[src/rtl/fetch_pkg.sv]
// Shared definitions for the instruction-fetch stage and the control unit it feeds.
package fetch_pkg;

  localparam int DEF_BUS_WIDTH = 16;
  localparam int DEF_PC_WIDTH  = 8;
  localparam int DEF_TIMEOUT   = 15;

  localparam logic [1:0] ST_IDLE = 2'd0;
  localparam logic [1:0] ST_REQ  = 2'd1;
  localparam logic [1:0] ST_WAIT = 2'd2;

  // Opcode field (ir[15:12]) and ALU controls decoded by the control unit.
  localparam logic [3:0] OP_NOP   = 4'h0;
  localparam logic [3:0] OP_LOAD  = 4'h1;
  localparam logic [3:0] OP_STORE = 4'h2;
  localparam logic [3:0] OP_ADD   = 4'h3;
  localparam logic [3:0] OP_SUB   = 4'h4;
  localparam logic [3:0] OP_JMP   = 4'h5;

  typedef enum logic [2:0] {
    ALU_PASS = 3'd0,
    ALU_ADD  = 3'd1,
    ALU_SUB  = 3'd2,
    ALU_AND  = 3'd3,
    ALU_OR   = 3'd4
  } alu_ctrl_t;

endpackage

[src/rtl/fetch_if.sv]
// Instruction-memory read bus between the fetch unit (master) and the memory (slave).
interface fetch_if #(
  parameter int BUS_WIDTH = 16,
  parameter int PC_WIDTH  = 8
);
  logic                 imem_req;
  logic [PC_WIDTH-1:0]  imem_addr;
  logic [BUS_WIDTH-1:0] imem_rdata;
  logic                 imem_valid;

  modport master (
    output imem_req,
    output imem_addr,
    input  imem_rdata,
    input  imem_valid
  );

  modport slave (
    input  imem_req,
    input  imem_addr,
    output imem_rdata,
    output imem_valid
  );
endinterface

[src/rtl/pc_reg.sv]
// Program counter: jump takes priority over increment; increment wraps modulo 2^PC_WIDTH.
module pc_reg #(
  parameter int PC_WIDTH = 8
) (
  input  logic                clk,
  input  logic                reset,
  input  logic                pc_inc,
  input  logic                jump,
  input  logic [PC_WIDTH-1:0] jump_addr,
  output logic [PC_WIDTH-1:0] pc
);

  always_ff @(posedge clk) begin
    if (reset) begin
      pc <= '0;
    end else if (jump) begin
      pc <= jump_addr;
    end else if (pc_inc) begin
      pc <= pc + PC_WIDTH'(1);
    end
  end

endmodule

[src/rtl/fetch_unit.sv]
// Instruction fetch: owns pc, runs the IDLE/REQ/WAIT memory handshake and latches ir.
module fetch_unit
  import fetch_pkg::*;
#(
  parameter int BUS_WIDTH = DEF_BUS_WIDTH,
  parameter int PC_WIDTH  = DEF_PC_WIDTH,
  parameter int TIMEOUT   = DEF_TIMEOUT
) (
  input  logic                 clk,
  input  logic                 reset,
  input  logic                 pc_inc,
  input  logic                 jump,
  input  logic [PC_WIDTH-1:0]  jump_addr,
  input  logic                 imem_read,
  fetch_if.master              mem,
  output logic [BUS_WIDTH-1:0] ir,
  output logic                 ir_valid,
  output logic [PC_WIDTH-1:0]  pc,
  output logic                 busy,
  output logic                 fetch_err
);

  // The abort fires on the WAIT cycle whose increment would reach TIMEOUT,
  // so exactly TIMEOUT WAIT cycles elapse before returning to IDLE.
  localparam logic [7:0] CNT_LAST = 8'(TIMEOUT - 1);

  logic [1:0] state;
  logic [7:0] cnt;

  pc_reg #(.PC_WIDTH(PC_WIDTH)) u_pc_reg (
    .clk       (clk),
    .reset     (reset),
    .pc_inc    (pc_inc),
    .jump      (jump),
    .jump_addr (jump_addr),
    .pc        (pc)
  );

  assign busy = (state == ST_REQ) || (state == ST_WAIT);

  always_ff @(posedge clk) begin
    if (reset) begin
      state         <= ST_IDLE;
      cnt           <= '0;
      mem.imem_req  <= 1'b0;
      mem.imem_addr <= '0;
      ir            <= '0;
      ir_valid      <= 1'b0;
      fetch_err     <= 1'b0;
    end else begin
      mem.imem_req <= 1'b0;
      ir_valid     <= 1'b0;
      case (state)
        ST_IDLE: begin
          if (imem_read) begin
            mem.imem_addr <= pc;
            mem.imem_req  <= 1'b1;
            state         <= ST_REQ;
          end
        end
        ST_REQ: begin
          cnt   <= '0;
          state <= ST_WAIT;
        end
        ST_WAIT: begin
          if (mem.imem_valid) begin
            ir       <= mem.imem_rdata;
            ir_valid <= 1'b1;
            state    <= ST_IDLE;
          end else if (cnt == CNT_LAST) begin
            fetch_err <= 1'b1;
            state     <= ST_IDLE;
          end else begin
            cnt <= cnt + 8'd1;
          end
        end
        default: state <= ST_IDLE;
      endcase
      // A request while a fetch is in flight is dropped but flagged.
      if (imem_read && busy) begin
        fetch_err <= 1'b1;
      end
    end
  end

endmodule

[src/flat_wrapper.sv]
// flat-port wrapper written by rule: the top's interface ports become plain ports
module fetch_unit_flat import fetch_pkg::*;
#(
  parameter int BUS_WIDTH = DEF_BUS_WIDTH,
  parameter int PC_WIDTH  = DEF_PC_WIDTH,
  parameter int TIMEOUT   = DEF_TIMEOUT
)
  (clk, reset, pc_inc, jump, jump_addr, imem_read, ir, ir_valid, pc, busy, fetch_err, mem_imem_req, mem_imem_addr, mem_imem_rdata, mem_imem_valid);
  fetch_if #(.BUS_WIDTH(BUS_WIDTH), .PC_WIDTH(PC_WIDTH)) mem_i ();
  input  logic clk;
  input  logic reset;
  input  logic pc_inc;
  input  logic jump;
  input  logic [PC_WIDTH-1:0] jump_addr;
  input  logic imem_read;
  output logic [BUS_WIDTH-1:0] ir;
  output logic ir_valid;
  output logic [PC_WIDTH-1:0] pc;
  output logic busy;
  output logic fetch_err;
  output wire logic [$bits(mem_i.imem_req)-1:0] mem_imem_req;
  output wire logic [$bits(mem_i.imem_addr)-1:0] mem_imem_addr;
  input wire logic [$bits(mem_i.imem_rdata)-1:0] mem_imem_rdata;
  input wire logic [$bits(mem_i.imem_valid)-1:0] mem_imem_valid;
  assign mem_imem_req = mem_i.imem_req;
  assign mem_imem_addr = mem_i.imem_addr;
  assign mem_i.imem_rdata = mem_imem_rdata;
  assign mem_i.imem_valid = mem_imem_valid;
  fetch_unit #(.BUS_WIDTH(BUS_WIDTH), .PC_WIDTH(PC_WIDTH), .TIMEOUT(TIMEOUT)) u_core (.clk(clk), .reset(reset), .pc_inc(pc_inc), .jump(jump), .jump_addr(jump_addr), .imem_read(imem_read), .mem(mem_i), .ir(ir), .ir_valid(ir_valid), .pc(pc), .busy(busy), .fetch_err(fetch_err));
endmodule
[config.mk]
export PLATFORM = ihp-sg13g2
export DESIGN_NAME = fetch_unit_flat
export DESIGN_NICKNAME = d
export VERILOG_FILES = /design/src/rtl/fetch_pkg.sv /design/src/rtl/fetch_if.sv /design/src/rtl/pc_reg.sv /design/src/rtl/fetch_unit.sv /design/src/flat_wrapper.sv
export SDC_FILE = /design/constraint.sdc
export NUM_CORES = 1
export LEC_CHECK = 0
export ABC_AREA = 1
export BUFFER_PORTS_ARGS = -buffer_cell sg13g2_buf_4
export CAP_MARGIN = 0
export CORE_MARGIN = 18
export CORE_UTILIZATION = 27
export CTS_CLUSTER_SIZE = 6
export DETAILED_ROUTE_END_ITERATION = 12
export PLACE_DENSITY = 0.42
export SLEW_MARGIN = 40
export SYNTH_ARGS = -nofsm -noshare
export SYNTH_HDL_FRONTEND = slang
export SYNTH_HIERARCHICAL = 1
export SYNTH_SLANG_ARGS = --single-unit
[constraint.sdc]
create_clock -name clk -period 2.6 [get_ports clk]
set_clock_uncertainty 0.1 [all_clocks]
set_input_delay 0.26 -clock clk [delete_from_list [all_inputs] [get_ports clk]]
set_output_delay 0.26 -clock clk [all_outputs]
set_load 0.01 [all_outputs]
==> impl_metrics.env, run 1 <==
export IMPL_num_vias=1879
export IMPL_dieArea_sq_um=25050
export IMPL_cpMaxStageDelayCell="dfrbpq_1"
export IMPL_crit_family="buffers and inverters"
export IMPL_core_area_sq_um=14750
export IMPL_reg2regPathDepth=5
export IMPL_hold_start="reset"
export IMPL_grt_pass1_wl_mm=12.80
export IMPL_dp_cells=379
export IMPL_io_buffers=65
export IMPL_internal_power_mw=1.169
export IMPL_p_per_area_nw_per_um2=259.3
export IMPL_whs_path_depth=2
export IMPL_ios=66
export IMPL_rrSetupSlack_ns=1.46
export IMPL_row_count=32
export IMPL_fin_crit_ns=1.208
export IMPL_worstSkewPairLatency_ns=0.23
export IMPL_synth_area_top_cells="dfrbpq_1 (55%), a21oi_1 (8.8%), o21ai_1 (5.8%)"
export IMPL_drv_cap=0
export IMPL_vias_per_cell=4.806
export IMPL_drv_slew=0
export IMPL_criticalPathCategory="reg2out"
export IMPL_ys_warn_count=5
export IMPL_crit_chain="inv_4, nor2_1, inv_1, nand2_1, buf_4"
export IMPL_max_stage_delay_ns=0.20
export IMPL_n_antenna_cell=0
export IMPL_rsz0062_at_grt="false"
export IMPL_wirelength_mm=8.200
export IMPL_critical_path_buf_inv_count=3
export IMPL_synth_cell_type_count=25
export IMPL_path_clk_slew_ns=0.05
export IMPL_first_iter_violations=44
export IMPL_finalHoldViolCount=0
export IMPL_arrival_ns=0.85
export IMPL_largest_register_ffs=16
export IMPL_ant_nets=0
export IMPL_netSwitchingPower_uw=239.6
export IMPL_swShare=0.1700
export IMPL_postLayoutCoreUtil=0.3686
export IMPL_htreeDepth=3
export IMPL_post_drt_wl_per_cell_microns=20.97
export IMPL_finalCritPeriodShare=0.4648
export IMPL_die_width_microns=158.3
export IMPL_tapCellCount=0
export IMPL_post_cts_setup_buffers=0
export IMPL_cts_tree="built"
export IMPL_r2r_start="u_core/state[1]"
export IMPL_tightest_slew_ns=0.3054
export IMPL_initial_utilization=0.2737
export IMPL_synthCells=266
export IMPL_clkPwrFrac=0.206
export IMPL_hp_class="in2reg"
export IMPL_status="finished clean"
export IMPL_crit_path_end_kind="primary output"
export IMPL_r2r_end="u_core/mem.imem_addr[1]"
export IMPL_top_register="u_core/ir"
export IMPL_overflow=0
export IMPL_cp_required_ns=2.24
export IMPL_irDropWorstVdd_mv=2.679
export IMPL_netlist_area_sq_um=4037
export IMPL_first_pass_iters=4
export IMPL_finalSetupTns_ns=0
export IMPL_hpwl_mm=6.650
export IMPL_fin_nets=420
export IMPL_cts_sinks=45
export IMPL_die_h_microns=158.3
export IMPL_syn_to_final_growth_pct=34.65
export IMPL_p_comb_frac=0.094
export IMPL_yosys_area_top_type="dfrbpq_1"
export IMPL_cts_hold_buf=0
export IMPL_preCtsSetupSlack_ns=1.351
export IMPL_synth_top_area_frac=0.5461
export IMPL_critPathLaunchType="register"
export IMPL_drc=0
export IMPL_root_buffer="buf_4"
export IMPL_slew_headroom=0.8782
export IMPL_power_leakage_nw=606.8
export IMPL_syn_area_per_cell_sq_um=15.18
export IMPL_seq_power_share=0.700
export IMPL_fmax_mhz=827.6
export IMPL_crit_fanout=3
export IMPL_clockBufferDepth=2
export IMPL_fin_cells=391
export IMPL_grt_start_max_net_pins=9
export IMPL_holdPathEnd="u_core/u_pc_reg/pc[4]"
export IMPL_drive_above_1_share=0.2379
export IMPL_grt_pass1_vias=2050
export IMPL_cts_resized=0
export IMPL_drv_fanout=0
export IMPL_setup_viol=0
export IMPL_synth_sequential_area_ratio=0.5461
export IMPL_cts_made_buffers=9
export IMPL_gp_congestion=0.5031
export IMPL_grt_total_usage=0.04716
export IMPL_timing_final_ws_setup_ns=1.392
export IMPL_ys_seq_elements=45
export IMPL_antenna_found_initial=0
==> cell usage after synthesis <==
cell type  number
a21oi_1        39
buf_1           1
nor2_1         29
nor2b_1         3
inv_4           1
dfrbpq_1       45
nand2b_1        2
o21ai_1        26
nor4_1          1
nand2_2         6
nand3b_1        3
buf_4           2
nor2_2          4
nor2b_2         2
inv_2           5
buf_8           1
nand2_1        30
tiehi           2
buf_2           5
nand3_1        10
nor3_1          2
nor3_2          1
nand4_1         1
inv_1          38
a22oi_1         7
==> routing by layer <==
metal,up-vias,routed length [microns],part of all wire,GRT usage
Metal5,-,0,0,0
Metal4,0,2,0.00024,0
Metal1,1099,-,-,-
Metal2,778,4644,0.57,0.1097
Metal3,2,3553,0.43,0.08175
==> layout by cell type, fill, tap and decap left out <==
cell type,count
inv_4,1
o21ai_1,26
nand2b_1,2
a21oi_1,39
nand3_1,10
nand3b_1,3
nand2_1,30
inv_2,5
a22oi_1,7
nor2b_1,3
nor3_2,1
buf_1,14
nor2b_2,2
tiehi,45
buf_4,74
dfrbpq_1,45
nand4_1,1
nand2_2,6
inv_1,41
nor2_1,29
nor2_2,4
nor4_1,1
nor3_1,2
==> worst max path at each step <==
stage / from / to / slack [ns] / cells past startpoint
detailed placement: imem_read / u_core/mem.imem_addr[1] / 1.35 / 6
global placement: imem_read / u_core/mem.imem_addr[1] / 1.39 / 6
global route: u_core/state[0] / busy / 1.28 / 5
floorplan: u_core/u_pc_reg/pc[0] / u_core/u_pc_reg/pc[7] / 1.64 / 6
CTS: u_core/state[0] / busy / 1.36 / 5
finish: u_core/state[0] / busy / 1.39 / 5
==> through the flow <==
step / power, mW / cell area, sq um / hold WS [ns]
CTS: 1.430 / 5436 / 0.06981
floorplan: 1.056 / 4349 / 0.1865
global route: 1.471 / 5436 / 0.05767
global placement: 1.136 / 5289 / 0.1794
finish: 1.410 / 5436 / 0.08725
detailed placement: 1.135 / 5289 / 0.1810
==> worst register-to-register path, stage delays in order, from the launching register on <==
cell and delay [ns]:
dfrbpq_1 0.20, nand3b_1 0.22, buf_1 0.19, buf_1 0.16
o21ai_1 0.12, a21oi_1 0.05
==> power by group through the flow <==
stage	registers, mW	clock network (mW)	logic (mW)
5_1_grt	0.989	0.334	0.148
3_5_place_dp	1.00	0	0.135
2_1_floorplan	1.00	0	0.0557
6_report	0.987	0.290	0.132
4_1_cts	0.987	0.308	0.135
3_3_place_gp	1.00	0	0.136
==> cells by family after synthesis <==
family	count (synthesis)	share of synthesized area
AND/OR/NAND/NOR	94	0.1964
other	2	0.003596
buffers and inverters	53	0.08899
AO/OA/AOI/OAI	72	0.1649
flip-flops	45	0.5461
==> final cells by class <==
| cell class | instances | area [sq um] |
|---|---|---|
| clock buffers | 9 | 130.6 |
| clock inverters | 3 | 16.33 |
| fillers | 972 | 9312 |
| inverters | 44 | 254.0 |
| multi-input cells | 166 | 1459 |
| flip-flops and latches | 45 | 2205 |
| tie cells | 45 | 326.6 |
| repair buffers | 79 | 1045 |
Power figures use the tool's default switching activity.
==> run 2, diff against run 1 <==
- clock period: 2.6 -> 1.25 ns (I/O delays scaled with it)
==> impl_metrics.env, run 2 (synthesis results as in run 1) <==
export IMPL_r2r_start="u_core/state[1]"
export IMPL_row_count=32
export IMPL_crit_fanout=5
export IMPL_hold_ws_ns=0.01826
export IMPL_hp_class="in2reg"
export IMPL_fmax_mhz=869.0
export IMPL_timing_final_ws_setup_ns=0.09923
export IMPL_rsz0062_at_grt="false"
export IMPL_htreeDepth=3
export IMPL_die_h_microns=158.3
export IMPL_die_width_microns=158.3
export IMPL_worstSkewPairLatency_ns=0.23
export IMPL_clockBufferDepth=2
export IMPL_nFillCells=971
export IMPL_grt_start_max_net_pins=9
export IMPL_initial_utilization=0.2737
export IMPL_drv_cap=0
export IMPL_fin_crit_ns=1.151
export IMPL_cts_tree="built"
export IMPL_vias_per_cell=4.817
export IMPL_syn_to_final_growth_pct=43.91
export IMPL_n_antenna_cell=0
export IMPL_core_area_sq_um=14750
export IMPL_r2r_end="u_core/ir_valid"
export IMPL_first_pass_iters=4
export IMPL_grt_pass1_wl_mm=13.41
export IMPL_overflow=0
export IMPL_fin_cells=420
export IMPL_first_iter_violations=75
export IMPL_criticalPathCategory="reg2reg"
export IMPL_post_drt_wl_per_cell_microns=20.64
export IMPL_fin_nets=449
export IMPL_finalCritPeriodShare=0.9206
export IMPL_cts_made_buffers=9
export IMPL_hpwl_mm=6.759
export IMPL_antenna_found_initial=0
export IMPL_tightest_slew_ns=0.3484
export IMPL_dieArea_sq_um=25050
export IMPL_ios=66
export IMPL_rrSetupSlack_ns=0.1
export IMPL_wirelength_mm=8.670
export IMPL_critPathLaunchType="register"
export IMPL_holdPathEnd="u_core/ir[6]"
export IMPL_largest_register_ffs=16
export IMPL_status="finished clean"
export IMPL_gp_congestion=0.5039
export IMPL_crit_path_end_kind="register"
export IMPL_num_vias=2023
export IMPL_irDropWorstVdd_mv=3.550
export IMPL_root_buffer="buf_4"
export IMPL_drive_above_1_share=0.2214
export IMPL_path_clk_slew_ns=0.05
export IMPL_finalSetupTns_ns=0
export IMPL_most_common_layout_cells="buf_4 (74), dfrbpq_1 (45), tiehi (45)"
export IMPL_critical_path_buf_inv_count=2
export IMPL_cts_sinks=45
export IMPL_setup_viol=0
export IMPL_tapCellCount=0
export IMPL_grt_total_usage=0.04898
export IMPL_io_buffers=65
export IMPL_drc=0
export IMPL_crit_family="buffers and inverters"
export IMPL_cpMaxStageDelayCell="dlygate4sd3_1"
export IMPL_top_register="u_core/ir"
export IMPL_final_common_cell="buf_4"
export IMPL_max_stage_delay_ns=0.37
export IMPL_hold_start="mem_imem_rdata[6]"
export IMPL_dp_cells=387
export IMPL_reg2regPathDepth=5
export IMPL_whs_path_depth=3
export IMPL_ant_nets=0
export IMPL_drv_fanout=0
export IMPL_slew_headroom=0.8610
export IMPL_arrival_ns=1.17
export IMPL_worst_path_most_repeated_cell="nand2_2"
export IMPL_power_leakage_nw=584.7
export IMPL_crit_chain="nand2_2, inv_2, nand2_2, nor2_1, dlygate4sd3_1"
export IMPL_preCtsSetupSlack_ns=0.1780
export IMPL_drv_slew=0
export IMPL_cts_resized=0
export IMPL_p_per_area_nw_per_um2=513.1
export IMPL_cp_required_ns=1.26
export IMPL_grt_pass1_vias=2147
export IMPL_finalHoldViolCount=0
run 2: power breakdown:
part	internal (mW)	switching [mW]
Combinational	0.174	0.148
Sequential	2.02	0.0301
Clock	0.272	0.336
run 2: worst max-delay path by stage:
stage | cells past startpoint | endpoint | start
2_1_floorplan | 6 | u_core/u_pc_reg/pc[7] | u_core/u_pc_reg/pc[0]
3_3_place_gp | 7 | u_core/ir[2] | u_core/state[0]
3_5_place_dp | 9 | u_core/cnt[1] | u_core/cnt[3]
4_1_cts | 6 | u_core/ir_valid | u_core/state[0]
5_1_grt | 5 | u_core/ir_valid | u_core/state[1]
6_report | 5 | u_core/ir_valid | u_core/state[1]
run 2: worst register-to-register path, delay by kind of cell (launching register included):
family	cells	stage delay [ns]
buffers and inverters	2	0.45
DFF	1	0.20
and+or+nand+nor	3	0.27
run 2: stage by stage:
step	power [mW]	util	instance area (sq um)
global route	3.118	0.3939	5810
global placement	2.370	0.3626	5347
CTS	3.021	0.3914	5772
detailed placement	2.368	0.3626	5347
floorplan	2.196	-	4349
finish	2.981	0.3939	5810
run 2: cell type report:
type	instances	area, sq um	share of cell area
clock buffers	9	130.6	0.02249
repair buffers	108	1419	0.2442
multi-input cells	166	1459	0.2511
tie cells	45	326.6	0.05621
flip-flops and latches	45	2205	0.3795
inverters	44	254.0	0.04372
clock inverters	3	16.33	0.002811
run 2: what timing repair did:
item,in CTS,in global routing
setup buffers,0,3
setup endpoints to repair,0,1
hold buffers,17,1
endpoints found under the hold margin,19,1
run 2: metal layers:
metal,routed length [microns],vias to the layer above,global-route usage
Metal5,0,-,0
Metal4,21,0,0
Metal3,3689,11,0.07918
Metal2,4959,858,0.1213
Metal1,-,1154,-
==> run 3, diff against run 2 <==
- CORE_UTILIZATION: 27 -> 50
- PLACE_DENSITY: 0.42 -> 0.73
==> impl_metrics.env, run 3 (synthesis results as in run 1) <==
export IMPL_row_count=23
export IMPL_post_drt_wl_per_cell_microns=19.08
export IMPL_irDropWorstVdd_mv=4.265
export IMPL_grt_total_usage=0.07055
export IMPL_status="finished clean"
export IMPL_path_clk_slew_ns=0.05
export IMPL_setup_viol=0
export IMPL_wl_metal4_microns=92
export IMPL_route_metal3_wl_mm=3.248
export IMPL_grt_start_max_net_pins=9
export IMPL_finalPower_mw=2.954
export IMPL_first_iter_violations=88
export IMPL_largest_register_ffs=16
export IMPL_critPathLaunchType="input pin"
export IMPL_fin_crit_ns=1.152
export IMPL_crit_fanout=8
export IMPL_top_register="u_core/ir"
export IMPL_root_buffer="buf_4"
export IMPL_clockBufferDepth=2
export IMPL_cts_resized=0
export IMPL_crit_start="imem_read"
export IMPL_syn_to_final_growth_pct=41.93
export IMPL_grt_pass1_vias=2042
export IMPL_cp_required_ns=1.26
export IMPL_slew_headroom=0.8727
export IMPL_finalHoldViolCount=0
export IMPL_drv_slew=0
export IMPL_dieArea_sq_um=15840
export IMPL_drv_fanout=0
export IMPL_criticalPathCategory="in2reg"
export IMPL_grt_pass1_wl_mm=12.10
export IMPL_finalSetupTns_ns=0
export IMPL_post_cts_setup_buffers=0
export IMPL_r2r_start="u_core/cnt[3]"
export IMPL_overflow=0
export IMPL_io_buffers=65
export IMPL_htreeDepth=3
export IMPL_tapCellCount=0
export IMPL_ant_nets=0
export IMPL_power_leakage_nw=168.1
export IMPL_die_h_microns=125.9
export IMPL_drive_above_1_share=0.2274
export IMPL_rsz0062_at_grt="false"
export IMPL_n_antenna_cell=0
export IMPL_crit_path_end_kind="register"
export IMPL_gp_congestion=0.5162
export IMPL_drv_cap=0
export IMPL_p_per_area_nw_per_um2=515.6
export IMPL_wl_metal2_mm=4.461
export IMPL_cts_made_buffers=9
export IMPL_initial_utilization=0.5201
export IMPL_num_vias=2037
export IMPL_fin_nets=438
export IMPL_hpwl_mm=6.080
export IMPL_vias_per_cell=4.980
export IMPL_wirelength_mm=7.802
export IMPL_first_pass_iters=4
export IMPL_cts_tree="built"
export IMPL_worstSkewPairLatency_ns=0.23
export IMPL_finalCritPeriodShare=0.9217
export IMPL_most_common_layout_cells="buf_4 (74), dfrbpq_1 (45), tiehi (45)"
export IMPL_antenna_found_initial=0
export IMPL_cts_sinks=45
export IMPL_ios=66
export IMPL_drc=0
export IMPL_core_area_sq_um=7762
export IMPL_tightest_slew_ns=0.3193
export IMPL_hp_class="in2reg"
export IMPL_final_common_cell="buf_4"
export IMPL_arrival_ns=1.16
export IMPL_fmax_mhz=867.9
export IMPL_die_width_microns=125.9
export IMPL_hold_start="jump_addr[6]"
[run 3: worst max-delay path, cell delays in order]
cell           delay (ns)
dlygate4sd3_1        0.35
buf_4                0.09
nand3b_1             0.21
buf_1                0.19
o21ai_1              0.13
a21oi_1              0.05
[run 3: metrics by stage]
stage / worst slack, ns / std cells / utilization / hold slack, ns / instance area (sq um)
6_report: 0.09783 / 409 / 0.7382 / 0.01854 / 5730
5_1_grt: 0.03414 / 409 / 0.7382 / 0.0007507 / 5730
4_1_cts: 0.1398 / 405 / 0.7298 / 0.0007044 / 5665
3_5_place_dp: 0.1533 / 379 / 0.6814 / 0.1818 / 5289
3_3_place_gp: 0.1855 / 379 / 0.6814 / 0.1771 / 5289
2_1_floorplan: 0.2876 / 309 / - / 0.07772 / 4349
[run 3: report_power, final]
part | internal, mW | switching, mW
Combinational | 0.171 | 0.144
Sequential | 2.02 | 0.0294
Clock | 0.272 | 0.318
[run 3: path summary, 6_finish.rpt]
path	to	slack, ns	cells past startpoint
worst min register to register	u_core/mem.imem_addr[4]	0.19	2
worst min-delay path	u_core/u_pc_reg/pc[6]	0.02	3
worst max-delay path	u_core/mem.imem_addr[3]	0.1	6
worst max register to register	u_core/cnt[5]	0.14	9
[run 3: cell type report]
type	count	area [sq um]
Clock buffer	9	130.6
Clock inverter	3	16.33
Fill cell	363	2032
Inverter	44	254.0
Multi-Input combinational cell	166	1459
Sequential cell	45	2205
Tie cell	45	326.6
Timing Repair Buffer	97	1339
[run 3: layer usage]
layer / share of wire / global-route usage
Metal2: 0.57 / 0.1824
Metal3: 0.42 / 0.1092
Metal4: 0.012 / 0
Metal5: 0 / 0
[run 3: timing repair]
item,4_1_cts,5_1_grt
setup endpoints to repair,0,0
hold buffers,14,4
endpoints found under the hold margin,16,4
